--- config.mk ---
export PLATFORM = ihp-sg13g2
export DESIGN_NAME = inst_fetch_buffer_flat
export DESIGN_NICKNAME = d
export VERILOG_FILES = /design/src/rtl/inst_fetch_buffer_if.sv /design/src/rtl/inst_fetch_buffer.sv /design/src/flat_wrapper.sv
export SDC_FILE = /design/constraint.sdc
export NUM_CORES = 1
export LEC_CHECK = 0
export BUFFER_PORTS_ARGS = -buffer_cell sg13g2_buf_1
export CAP_MARGIN = 0
export CORE_ASPECT_RATIO = 0.75
export CORE_UTILIZATION = 39
export CTS_BUF_LIST = sg13g2_buf_4
export DETAILED_ROUTE_END_ITERATION = 8
export PLACE_DENSITY = 0.57
export SYNTH_ARGS = -nofsm -noshare
export SYNTH_HDL_FRONTEND = slang
export SYNTH_SLANG_ARGS = --single-unit
--- constraint.sdc ---
create_clock -name clk -period 3.35 [get_ports clk]
set_input_delay 0.67 -clock clk [delete_from_list [all_inputs] [get_ports clk]]
set_output_delay 0.67 -clock clk [all_outputs]
set_load 0.02 [all_outputs]
--- src/rtl/inst_fetch_buffer_if.sv ---
// Bundle of the fetch-stage signals: PC side, pipeline control, instruction
// memory port and the decode-facing FIFO head.
interface inst_fetch_buffer_if;
  logic [5:0]  stall;
  logic        br;
  logic [31:0] pc_i;
  logic        right_one_i;
  logic        imem_req_o;
  logic [31:0] imem_addr_o;
  logic        imem_ack_i;
  logic [31:0] imem_rdata_i;
  logic        if_valid_o;
  logic [31:0] if_pc_o;
  logic [31:0] if_inst_o;
  logic        stallreq_o;

  modport slave (
    input  stall, br, pc_i, right_one_i, imem_ack_i, imem_rdata_i,
    output imem_req_o, imem_addr_o, if_valid_o, if_pc_o, if_inst_o, stallreq_o
  );

  modport master (
    output stall, br, pc_i, right_one_i, imem_ack_i, imem_rdata_i,
    input  imem_req_o, imem_addr_o, if_valid_o, if_pc_o, if_inst_o, stallreq_o
  );
endinterface

--- src/rtl/inst_fetch_buffer.sv ---
// Instruction fetch stage: issues one outstanding instruction-memory read at
// a time and queues returned {pc, instruction} pairs for decode. Every request
// reserves a FIFO slot when it is issued, so a returning read always fits.
// A branch empties the queue and turns an in-flight read into a discarded one.
module inst_fetch_buffer #(
  parameter int          DEPTH = 2,
  parameter logic [31:0] NOP   = 32'h00000013
) (
  input  logic                  clk,
  input  logic                  rst,
  inst_fetch_buffer_if.slave    bus
);

  localparam int PW = $clog2(DEPTH);
  localparam int CW = PW + 1;

  typedef enum logic [1:0] {
    IDLE = 2'd0,
    REQ  = 2'd1,
    DROP = 2'd2
  } state_t;

  state_t          state, state_nxt;
  logic            req, req_nxt;
  logic [31:0]     addr, addr_nxt;
  logic [CW-1:0]   count;
  logic [CW-1:0]   occ;
  logic [PW-1:0]   wr_ptr, rd_ptr;
  logic [31:0]     pc_mem   [DEPTH];
  logic [31:0]     inst_mem [DEPTH];
  logic            valid, pop, ack, push, room, accept;
  logic            stall_unused;

  // Upper stall bits belong to later pipeline stages.
  assign stall_unused = ^bus.stall[5:2];

  assign valid  = (count != {CW{1'b0}});
  assign ack    = bus.imem_ack_i & req;
  assign pop    = valid & ~bus.stall[1];
  assign occ    = count - {{(CW-1){1'b0}}, pop};
  assign push   = (state == REQ) & ack & ~bus.br;
  assign accept = ~rst & bus.right_one_i & ~bus.stall[0] & ~bus.br & room;

  assign bus.stallreq_o  = bus.right_one_i & ~accept;
  assign bus.imem_req_o  = req;
  assign bus.imem_addr_o = addr;
  assign bus.if_valid_o  = valid;
  assign bus.if_pc_o     = valid ? pc_mem[rd_ptr]   : 32'h00000000;
  assign bus.if_inst_o   = valid ? inst_mem[rd_ptr] : NOP;

  // Space check: a new read needs a free slot beyond any read still owed a slot.
  always_comb begin
    room = 1'b0;
    case (state)
      IDLE:    room = (occ < CW'(DEPTH));
      REQ:     room = ack & ((occ + CW'(1)) < CW'(DEPTH));
      DROP:    room = 1'b0;
      default: room = 1'b0;
    endcase
  end

  // Next-state and memory-port register values.
  always_comb begin
    state_nxt = state;
    req_nxt   = req;
    addr_nxt  = addr;
    case (state)
      IDLE: begin
        if (accept) begin
          state_nxt = REQ;
          req_nxt   = 1'b1;
          addr_nxt  = bus.pc_i;
        end else begin
          state_nxt = IDLE;
        end
      end
      REQ: begin
        if (bus.br) begin
          if (ack) begin
            state_nxt = IDLE;
            req_nxt   = 1'b0;
          end else begin
            state_nxt = DROP;
          end
        end else if (ack) begin
          if (accept) begin
            state_nxt = REQ;
            addr_nxt  = bus.pc_i;
          end else begin
            state_nxt = IDLE;
            req_nxt   = 1'b0;
          end
        end else begin
          state_nxt = REQ;
        end
      end
      DROP: begin
        if (ack) begin
          state_nxt = IDLE;
          req_nxt   = 1'b0;
        end else begin
          state_nxt = DROP;
        end
      end
      default: begin
        state_nxt = IDLE;
        req_nxt   = 1'b0;
      end
    endcase
  end

  // Control state and memory request registers.
  always_ff @(posedge clk) begin
    if (rst) begin
      state <= IDLE;
      req   <= 1'b0;
      addr  <= 32'h00000000;
    end else begin
      state <= state_nxt;
      req   <= req_nxt;
      addr  <= addr_nxt;
    end
  end

  // FIFO occupancy and pointers; a branch empties the queue.
  always_ff @(posedge clk) begin
    if (rst || bus.br) begin
      count  <= {CW{1'b0}};
      wr_ptr <= {PW{1'b0}};
      rd_ptr <= {PW{1'b0}};
    end else begin
      if (push) begin
        wr_ptr <= wr_ptr + PW'(1);
      end
      if (pop) begin
        rd_ptr <= rd_ptr + PW'(1);
      end
      case ({push, pop})
        2'b10:   count <= count + CW'(1);
        2'b01:   count <= count - CW'(1);
        default: count <= count;
      endcase
    end
  end

  // FIFO storage: returned instruction tagged with the address it was read from.
  always_ff @(posedge clk) begin
    if (push) begin
      pc_mem[wr_ptr]   <= addr;
      inst_mem[wr_ptr] <= bus.imem_rdata_i;
    end
  end

endmodule

--- src/flat_wrapper.sv ---
// flat-port wrapper written by rule: the top's interface ports become plain ports
module inst_fetch_buffer_flat 
#(
  parameter int          DEPTH = 2,
  parameter logic [31:0] NOP   = 32'h00000013
)
  (clk, rst, bus_stall, bus_br, bus_pc_i, bus_right_one_i, bus_imem_ack_i, bus_imem_rdata_i, bus_imem_req_o, bus_imem_addr_o, bus_if_valid_o, bus_if_pc_o, bus_if_inst_o, bus_stallreq_o);
  inst_fetch_buffer_if bus_i ();
  input  logic clk;
  input  logic rst;
  input wire logic [$bits(bus_i.stall)-1:0] bus_stall;
  input wire logic [$bits(bus_i.br)-1:0] bus_br;
  input wire logic [$bits(bus_i.pc_i)-1:0] bus_pc_i;
  input wire logic [$bits(bus_i.right_one_i)-1:0] bus_right_one_i;
  input wire logic [$bits(bus_i.imem_ack_i)-1:0] bus_imem_ack_i;
  input wire logic [$bits(bus_i.imem_rdata_i)-1:0] bus_imem_rdata_i;
  output wire logic [$bits(bus_i.imem_req_o)-1:0] bus_imem_req_o;
  output wire logic [$bits(bus_i.imem_addr_o)-1:0] bus_imem_addr_o;
  output wire logic [$bits(bus_i.if_valid_o)-1:0] bus_if_valid_o;
  output wire logic [$bits(bus_i.if_pc_o)-1:0] bus_if_pc_o;
  output wire logic [$bits(bus_i.if_inst_o)-1:0] bus_if_inst_o;
  output wire logic [$bits(bus_i.stallreq_o)-1:0] bus_stallreq_o;
  assign bus_i.stall = bus_stall;
  assign bus_i.br = bus_br;
  assign bus_i.pc_i = bus_pc_i;
  assign bus_i.right_one_i = bus_right_one_i;
  assign bus_i.imem_ack_i = bus_imem_ack_i;
  assign bus_i.imem_rdata_i = bus_imem_rdata_i;
  assign bus_imem_req_o = bus_i.imem_req_o;
  assign bus_imem_addr_o = bus_i.imem_addr_o;
  assign bus_if_valid_o = bus_i.if_valid_o;
  assign bus_if_pc_o = bus_i.if_pc_o;
  assign bus_if_inst_o = bus_i.if_inst_o;
  assign bus_stallreq_o = bus_i.stallreq_o;
  inst_fetch_buffer #(.DEPTH(DEPTH), .NOP(NOP)) u_core (.clk(clk), .rst(rst), .bus(bus_i));
endmodule
==> results of run 1 <==
==> worst paths after layout <==
check / startpoint / end / cells after the start
hold reg to reg: u_core.pc_mem[0][2] / u_core.pc_mem[0][2] / 1
setup reg to reg: u_core.state[0] / u_core.bus.imem_addr_o[4] / 9
setup / recovery: bus_right_one_i / bus_stallreq_o / 6
hold / removal: u_core.pc_mem[0][2] / u_core.pc_mem[0][2] / 1
==> power by group through the flow <==
stage | Combinational [mW] | Sequential (mW) | Clock [mW]
2_1_floorplan | 0.106 | 2.81 | 0
3_3_place_gp | 0.166 | 2.81 | 0
3_5_place_dp | 0.167 | 2.81 | 0
4_1_cts | 0.169 | 2.78 | 1.08
5_1_grt | 0.193 | 2.78 | 1.17
6_report | 0.171 | 2.78 | 1.06
==> state kept, by name, indices dropped and copies added, names as in the netlist, named ones only <==
register	flops
u_core.bus.imem_req_o	1
u_core.inst_mem	64
u_core.count	2
u_core.wr_ptr	1
u_core.bus.imem_addr_o	32
u_core.pc_mem	64
u_core.state	2
u_core.rd_ptr	1
==> layout make-up <==
cell class | instances | area, um2 | share of cell area (%)
inverter | 6 | 34.5 | 0.184
multi-input combinational | 570 | 6500 | 34.6
sequential | 168 | 8230 | 43.8
timing repair buffer | 280 | 2030 | 10.8
clock buffer | 49 | 711 | 3.79
tie | 168 | 1220 | 6.50
clock inverter | 8 | 43.5 | 0.232
==> worst max-delay path, cell delays in order <==
cell and delay, ns:
buf_1 0.09, nor2b_1 0.29, nand3_1 0.33, a21oi_1 0.20
nor2b_1 0.06, buf_1 0.12
==> cell families (layout without fill, tap and decap cells) <==
kind of cell	Yosys count	in the layout	share of synthesized area [%]
AOI/OAI and AO/OA	78	78	4.54
DFF	168	168	51.4
muxes	128	128	14.5
xor gates and xnor gates	3	3	0.272
other	1	168	0.0453
and+or+nand+nor	361	361	21.3
buffers and inverters	95	343	8.03
==> cells in the final DEF (no fill, tap or decap), types with 39 or more instances in the layout <==
| cell type | n |
|---|---|
| nand2_1 | 67 |
| a21oi_1 | 70 |
| nand4_1 | 129 |
| tiehi | 168 |
| dfrbpq_1 | 168 |
| nand3_1 | 39 |
| buf_1 | 280 |
| buf_4 | 49 |
| mux2_1 | 128 |
| nand2b_1 | 67 |
==> routing by layer <==
layer	vias up	track usage, %	wire, um
Metal2	3159	17.9	17000
Metal3	118	13.5	15600
Metal5	-	0	0
Metal4	0	0	510
Metal1	3776	-	-
==> per-stage QoR <==
stage                     cells  utilization [%]  worst slack, ns  hold WS, ns
after global placement     1192             44.3            0.919        0.309
final                      1249             46.2            0.907        0.319
after CTS                  1249             46.2            0.858        0.322
after floorplan            1001                -             1.23        0.293
after global routing       1249             46.2            0.732        0.327
after detailed placement   1192             44.3            0.921        0.310
==> qor.csv, run 1 <==
metric,value,unit
skew,0.0130,ns
synth_top_area_cell,dfrbpq_1,
cp_max_fo,7,
antenna_left,0,
ctsResizeCount,0,
grt.total_usage,7.76,%
drt_iter0_drc,363,
cp.required,2.68,ns
ys_types,33,
synthTopCellsByCount,"dfrbpq_1, nand4_1, mux2_1, a21oi_1",
start_kind,input pin,
outcome,"finished, violations left",
vias,7053,
cts.clk_slew.worst_paths,0.04,ns
drtPass1Iterations,5,
drive_above_1_share,4.48,%
grt_pass1_wl,51900,um
fp-row-count,46,
clock_latency,0.40,ns
cts_tree,done,
finalHoldViolCount,0,
yosys-top-cells-area,"dfrbpq_1, mux2_1, nand4_1, a21oi_1, nand2b_1",
min_period,2.44,ns
drv_fanout,1,
core_area,40600,um2
seqPwrFrac,69.4,%
io_pins,174,
p_sw_share,16.3,%
yosysWarningCount,1,
fin_crit_sh,72.9,%
dieWidth,269,um
path_class,in -> out,
power_density,213,nW/um2
worst_pin_slew,0.357,ns
nets,1318,
cts_setup_buffers,0,
cts-buffers-inserted,49,
ys_ff_latch,168,
grt_pass1_vias,7641,
fillers,2483,
grt_antenna_before_repair,0,
netlist.area_leader.share,51.4,%
dp_hpwl,25700,um
finalSetupViolCount,0,
grt_max_degree,17,
fp.dieH,211,um
p_comb_share,4.3,%
vdd_ir_drop_max,2430,uV
slew_headroom,85.8,%
cell_internal_pwr,3.35,mW
initial_core_util,39.4,%
critPathArrivalTime,1.77,ns
final_cell_area,18800,um2
p_total,4.01,mW
syn_area_per_cell,19.2,um2
netlist_instances,834,
totalWireLength,33200,um
syn_to_final_growth,17.1,%
die-area,56700,um2
power_switching,0.654,mW
overflow,0,
wl_per_cell,26.6,um
violations,max-fanout violations,
hold_class,reg -> reg,
reg2reg_setup_slack,1.43,ns
p_clk_share,26.4,%
ys.flop_type,dfrbpq_1,
clkSinkCount,168,
synth-seq-area-share,51.4,%
clock_path_buffers,3,
cellLeakagePower,1420,nW
fmax,409,MHz
synth.most_common_cell,dfrbpq_1,
end_kind,output port,
cap_violations,0,
viasPerCell,5.65,
drv_slew,0,
netlist_area,16000,um2
nWellTaps,0,
post_dp_cell_area,18000,um2
cts_hold_buf,0,
drc,0,
gp_congestion,0.492,
portBuffers,169,
grt_setup_unrepaired,no,
tns,0,ns
cts.htree.levels,5,
root_buffer,buf_4,
antenna_cells,0,
(Power assumes the default switching activity.)
==> inputs of run 2 (changes only) <==
- PLACE_DENSITY: 0.57 -> 0.59
- clock period: 3.35 -> 2.22 ns (I/O delays scaled with it)
==> run 2 against run 1 <==
Against the previous run: the run still ends with max-fanout violations unresolved; final cell count grew 1.9%; flip-flop and latch count unchanged; via count rose by 0.23%; sequential share of layout area shrank 0.67 points; critical path depth unchanged; hold slack got worse by 0.061 ns; total power up 51%; sequential power grew 51%; non-clock buffer count increased by 24; clock-buffer cell count stayed put; combinational power up 54%.
==> qor.csv, run 2 (synthesis gave the netlist of run 1 again) <==
metric,value,unit,change
outcome,"finished, violations left",,
violations,max-fanout violations,,
core_area,40600,um2,unchanged
die-area,56700,um2,unchanged
p_clk_share,26.4,%,about the same
hold_depth,2,,+1
drv_slew,0,,unchanged
drtPass1Iterations,4,,-1
final_util,46.9,%,+0.72 points
dpl.cell_count,1214,,+1.8%
initial_core_util,39.4,%,unchanged
place_ws,0.345,ns,-0.576 ns
cap_violations,0,,unchanged
fin_crit_sh,87.8,%,
grt_pass1_wl,51600,um,-0.64%
final_cell_area,19100,um2,+1.6%
finalHoldViolCount,0,,unchanged
nWellTaps,0,,unchanged
final_cell_mix,"buf_1, dfrbpq_1, tiehi",,
clock_path_buffers,3,,unchanged
finalSetupViolCount,0,,unchanged
viasPerCell,5.55,,-1.7%
vias,7069,,+0.23%
dp_hpwl,26100,um,+1.6%
p_comb_share,4.4,%,about the same
fp.dieH,211,um,unchanged
power_density,318,nW/um2,+49%
r2r_cells,8,,-1
vdd_ir_drop_max,9710,uV,+300%
syn_to_final_growth,19.0,%,
grt.total_usage,7.74,%,-0.020 points
final_common_cell,buf_1,,
cell_internal_pwr,5.06,mW,+51%
seqPwrFrac,69.2,%,-0.2 points
cellLeakagePower,1420,nW,-0.63%
finalNonFillerCells,1273,,+1.9%
drv_fanout,1,,unchanged
totalWireLength,33600,um,+1.4%
worst_pin_slew,0.324,ns,-0.0325 ns
hold_class,in -> reg,,
rr_endpoint,u_core.bus.imem_addr_o[4],,
root_buffer,buf_4,,
postLayoutSetupSlackWorst,0.271,ns,-0.637 ns
grt_antenna_before_repair,0,,unchanged
fillers,2457,,-1.0%
cts_hold_buf,0,,unchanged
tns,0,ns,unchanged
rr_startpoint,u_core.count[1],,
skew,0.00893,ns,-0.00402 ns
power_switching,0.995,mW,+52%
cts_tree,done,,
grt_pass1_vias,7515,,-1.6%
post_dp_cell_area,18300,um2,+1.5%
min_to,u_core.inst_mem[1][10],,
drc,0,,unchanged
io_pins,174,,unchanged
reg2reg_setup_slack,0.64,ns,-0.79 ns
antenna_left,0,,unchanged
dieWidth,269,um,unchanged
cp.required,1.78,ns,-0.90 ns
nets,1342,,+1.8%
fp-row-count,46,,unchanged
clkSinkCount,168,,unchanged
cts.clk_slew.worst_paths,0.04,ns,about the same
drive_above_1_share,6.44,%,+2.0 points
p_total,6.06,mW,+51%
min_period,1.95,ns,
antenna_cells,0,,unchanged
hp-start,bus_imem_rdata_i[10],,
grt_max_degree,17,,unchanged
cp_max_fo,8,,+1
drt_iter0_drc,234,,-36%
gp_congestion,0.493,,+0.24%
slew_headroom,87.1,%,+1.3 points
hold_slack,0.257,ns,-0.0611 ns
grt_setup_unrepaired,no,,
portBuffers,169,,unchanged
start_kind,flop,,
cts-buffers-inserted,49,,unchanged
clock_latency,0.39,ns,about the same
path_class,reg -> out,,
p_sw_share,16.4,%,+0.10 points
wl_per_cell,26.4,um,-0.55%
critPathArrivalTime,1.51,ns,-0.26 ns
cts.htree.levels,5,,unchanged
overflow,0,,unchanged
fmax,513,MHz,
end_kind,output port,,
==> run 2: cell types whose count changed in the layout (fill, tap and decap cells not counted), sizes merged <==
cell  delta
buf     +24
==> run 2: worst max path at each step <==
stage                     cells past startpoint  slack, ns         endpoint       startpoint
after detailed placement                      6       0.34   bus_stallreq_o     bus_stall[1]
after CTS                                     6       0.17   bus_stallreq_o  u_core.count[1]
final                                         6       0.27  bus_if_pc_o[15]  u_core.count[1]
after floorplan                               8       0.56   bus_stallreq_o     bus_stall[1]
after global routing                          6       0.05  bus_if_pc_o[15]  u_core.count[1]
after global placement                        6       0.35   bus_stallreq_o     bus_stall[1]
==> run 2: power groups by stage <==
stage / registers, mW / logic (mW) / clock network [mW]
after floorplan: 4.25 / 0.160 / 0
after global placement: 4.25 / 0.255 / 0
after detailed placement: 4.25 / 0.258 / 0
after CTS: 4.19 / 0.260 / 1.65
after global routing: 4.19 / 0.295 / 1.79
final: 4.19 / 0.264 / 1.60
==> run 2: layer usage <==
layer / wire, um / vias up / GRT usage [%]
Metal1: - / 3822 / -
Metal2: 17100 / 3171 / 17.5
Metal3: 16100 / 76 / 13.7
Metal4: 388 / 0 / 0.0912
Metal5: 0 / - / 0
==> run 2: repair_timing <==
action | in CTS | in global routing
setup buffers | 0 | 2
endpoints found under the hold margin | 0 | 0
resized for setup | 0 | 0
setup endpoints to repair | 0 | 1
==> run 2: layout make-up <==
cell class	count	area, um2	area share [%]
Sequential cell	168	8230	43.2
Multi-Input combinational cell	570	6500	34.1
Timing Repair Buffer	304	2320	12.2
Tie cell	168	1220	6.40
Clock buffer	49	711	3.73
Clock inverter	8	43.5	0.228
Inverter	6	34.5	0.181
==> run 2: critical path, stage by stage, from the launching register on <==
cell and delay, ns:
dfrbpq_1 0.20, buf_1 0.17, nor2_2 0.08, buf_1 0.19
buf_1 0.20, a21oi_1 0.13, buf_1 0.15
==> inputs of run 3 (changes only) <==
- CAP_MARGIN: 0 -> default
- CELL_PAD_IN_SITES_DETAIL_PLACEMENT: default -> 1
- CELL_PAD_IN_SITES_GLOBAL_PLACEMENT: default -> 2
- CORE_ASPECT_RATIO: 0.75 -> 0.7
- CORE_UTILIZATION: 39 -> 36
- PLACE_DENSITY: 0.59 -> 0.77
==> run 3 against run 2 <==
Against the previous run: the run still ends with max-fanout violations unresolved; setup slack gained 0.0079 ns; clock-buffer cell count is the same; total power grew 0.15%; flip-flop and latch count is the same; hold slack lost 0.0070 ns; largest cell class unchanged; critical path depth is the same; final area shrank 0.17%; sequential share of layout area grew 0.074 points; register-to-register slack lost 0.07 ns; maximum frequency grew 0.41%.
==> qor.csv, run 3 (synthesis gave the netlist of run 1 again) <==
metric,value,unit,change
hold_class,in -> reg,,
ctsResizeCount,0,,unchanged
path_class,reg -> out,,
metal4_length,411,um,+5.9%
hold_slack,0.250,ns,-0.00699 ns
top_layer,Metal4,,
initial_core_util,36.6,%,-2.8 points
slew_headroom,85.6,%,-1.5 points
final_common_cell,buf_1,,
outcome,"finished, violations left",,
syn_to_final_growth,18.8,%,
totalWireLength,35900,um,+6.8%
wl_metal2,19700,um,+15%
clock_path_buffers,3,,unchanged
worst_pin_slew,0.361,ns,+0.0368 ns
final_cell_mix,"buf_1, dfrbpq_1, tiehi",,
io_pins,174,,unchanged
power_density,319,nW/um2,+0.32%
grt.total_usage,7.72,%,-0.013 points
core_area,43700,um2,+7.6%
start_kind,flop,,
nWellTaps,0,,unchanged
fp.dieH,212,um,+0.46%
grt_pass1_vias,7878,,+4.8%
critPathArrivalTime,1.50,ns,about the same
fillers,3045,,+24%
drive_above_1_share,5.41,%,-1.0 points
skew,0.0111,ns,+0.00222 ns
cts_tree,done,,
root_buffer,buf_4,,
clock_latency,0.39,ns,about the same
grt_pass1_wl,54800,um,+6.3%
portBuffers,169,,unchanged
cellLeakagePower,1510,nW,+6.3%
wl_per_cell,28.1,um,+6.5%
dieWidth,287,um,+6.7%
cts-buffers-inserted,49,,unchanged
cp.required,1.78,ns,about the same
antenna_cells,0,,unchanged
drc,0,,unchanged
end_kind,output port,,
finalHoldViolCount,0,,unchanged
fin_crit_sh,87.5,%,-0.35 points
violations,max-fanout violations,,
clkSinkCount,168,,unchanged
grt_antenna_before_repair,0,,unchanged
cts.clk_slew.worst_paths,0.04,ns,about the same
cap_violations,0,,unchanged
fmax,515,MHz,+0.41%
viasPerCell,5.55,,about the same
dp_hpwl,28400,um,+8.9%
grt_setup_unrepaired,no,,
cp_max_fo,8,,unchanged
drt_iter0_drc,308,,+32%
drv_fanout,1,,unchanged
overflow,0,,unchanged
drv_slew,0,,unchanged
min_period,1.94,ns,-0.00786 ns
vdd_ir_drop_max,6750,uV,-30%
gp_congestion,0.486,,-1.4%
antenna_left,0,,unchanged
cts.htree.levels,5,,unchanged
grt_max_degree,17,,unchanged
die-area,60700,um2,+7.2%
drtPass1Iterations,4,,unchanged
nets,1345,,+0.22%
vias,7086,,+0.24%
wl_metal3,15800,um,-2.1%
finalSetupViolCount,0,,unchanged
tns,0,ns,unchanged
fp-row-count,46,,unchanged
## run 3: where the power goes
group / switching [mW] / internal [mW] / total, mW
sequential: 0.0369 / 4.16 / 4.19
combinational: 0.183 / 0.0832 / 0.266
clock: 0.785 / 0.818 / 1.60
## run 3: path summary, 6_finish.rpt
check / start / to / slack, ns / cells past startpoint
worst max register to register: u_core.count[1] / u_core.bus.imem_addr_o[6] / 0.57 / 8
worst min register to register: u_core.inst_mem[0][26] / u_core.inst_mem[0][26] / 0.32 / 1
worst min-delay path: bus_imem_rdata_i[4] / u_core.inst_mem[1][4] / 0.25 / 2
worst max-delay path: flop / bus_if_inst_o[26] / 0.28 / 6
## run 3: worst max-delay path: stages, from the launching register on
cell and delay [ns]:
dfrbpq_1 0.30, buf_2 0.17, buf_1 0.14, buf_1 0.17
nand2_1 0.08, a21oi_1 0.09, buf_1 0.15
## run 3: cell type report
class | count | area, um2 | share of cell area (%)
clock buffer | 49 | 711 | 3.74
clock inverter | 8 | 43.5 | 0.229
inverter | 6 | 34.5 | 0.181
multi-input combinational | 570 | 6500 | 34.2
sequential | 168 | 8230 | 43.2
tie | 168 | 1220 | 6.41
timing repair buffer | 307 | 2290 | 12.0
## run 3: metal layers
layer,GRT usage (%),up-vias
Metal2,18.6,3181
Metal4,0,0
Metal1,-,3834
Metal3,12.8,71
Metal5,0,-
## run 3: through the flow
stage	worst slack [ns]	std cells	area, um2	power [mW]	util, %
floorplan	0.555	1001	17200	4.41	-
global placement	0.372	1215	18200	4.50	41.7
detailed placement	0.348	1215	18200	4.51	41.7
CTS	0.0498	1272	19000	6.11	43.4
global route	0.0636	1276	19000	6.27	43.5
finish	0.279	1276	19000	6.06	43.5
## run 3: what timing repair did
item / in CTS / in global routing
setup endpoints to repair: 0 / 20
setup buffers: 0 / 4
hold endpoints to repair: 0 / 0
hold buffers: 0 / 0
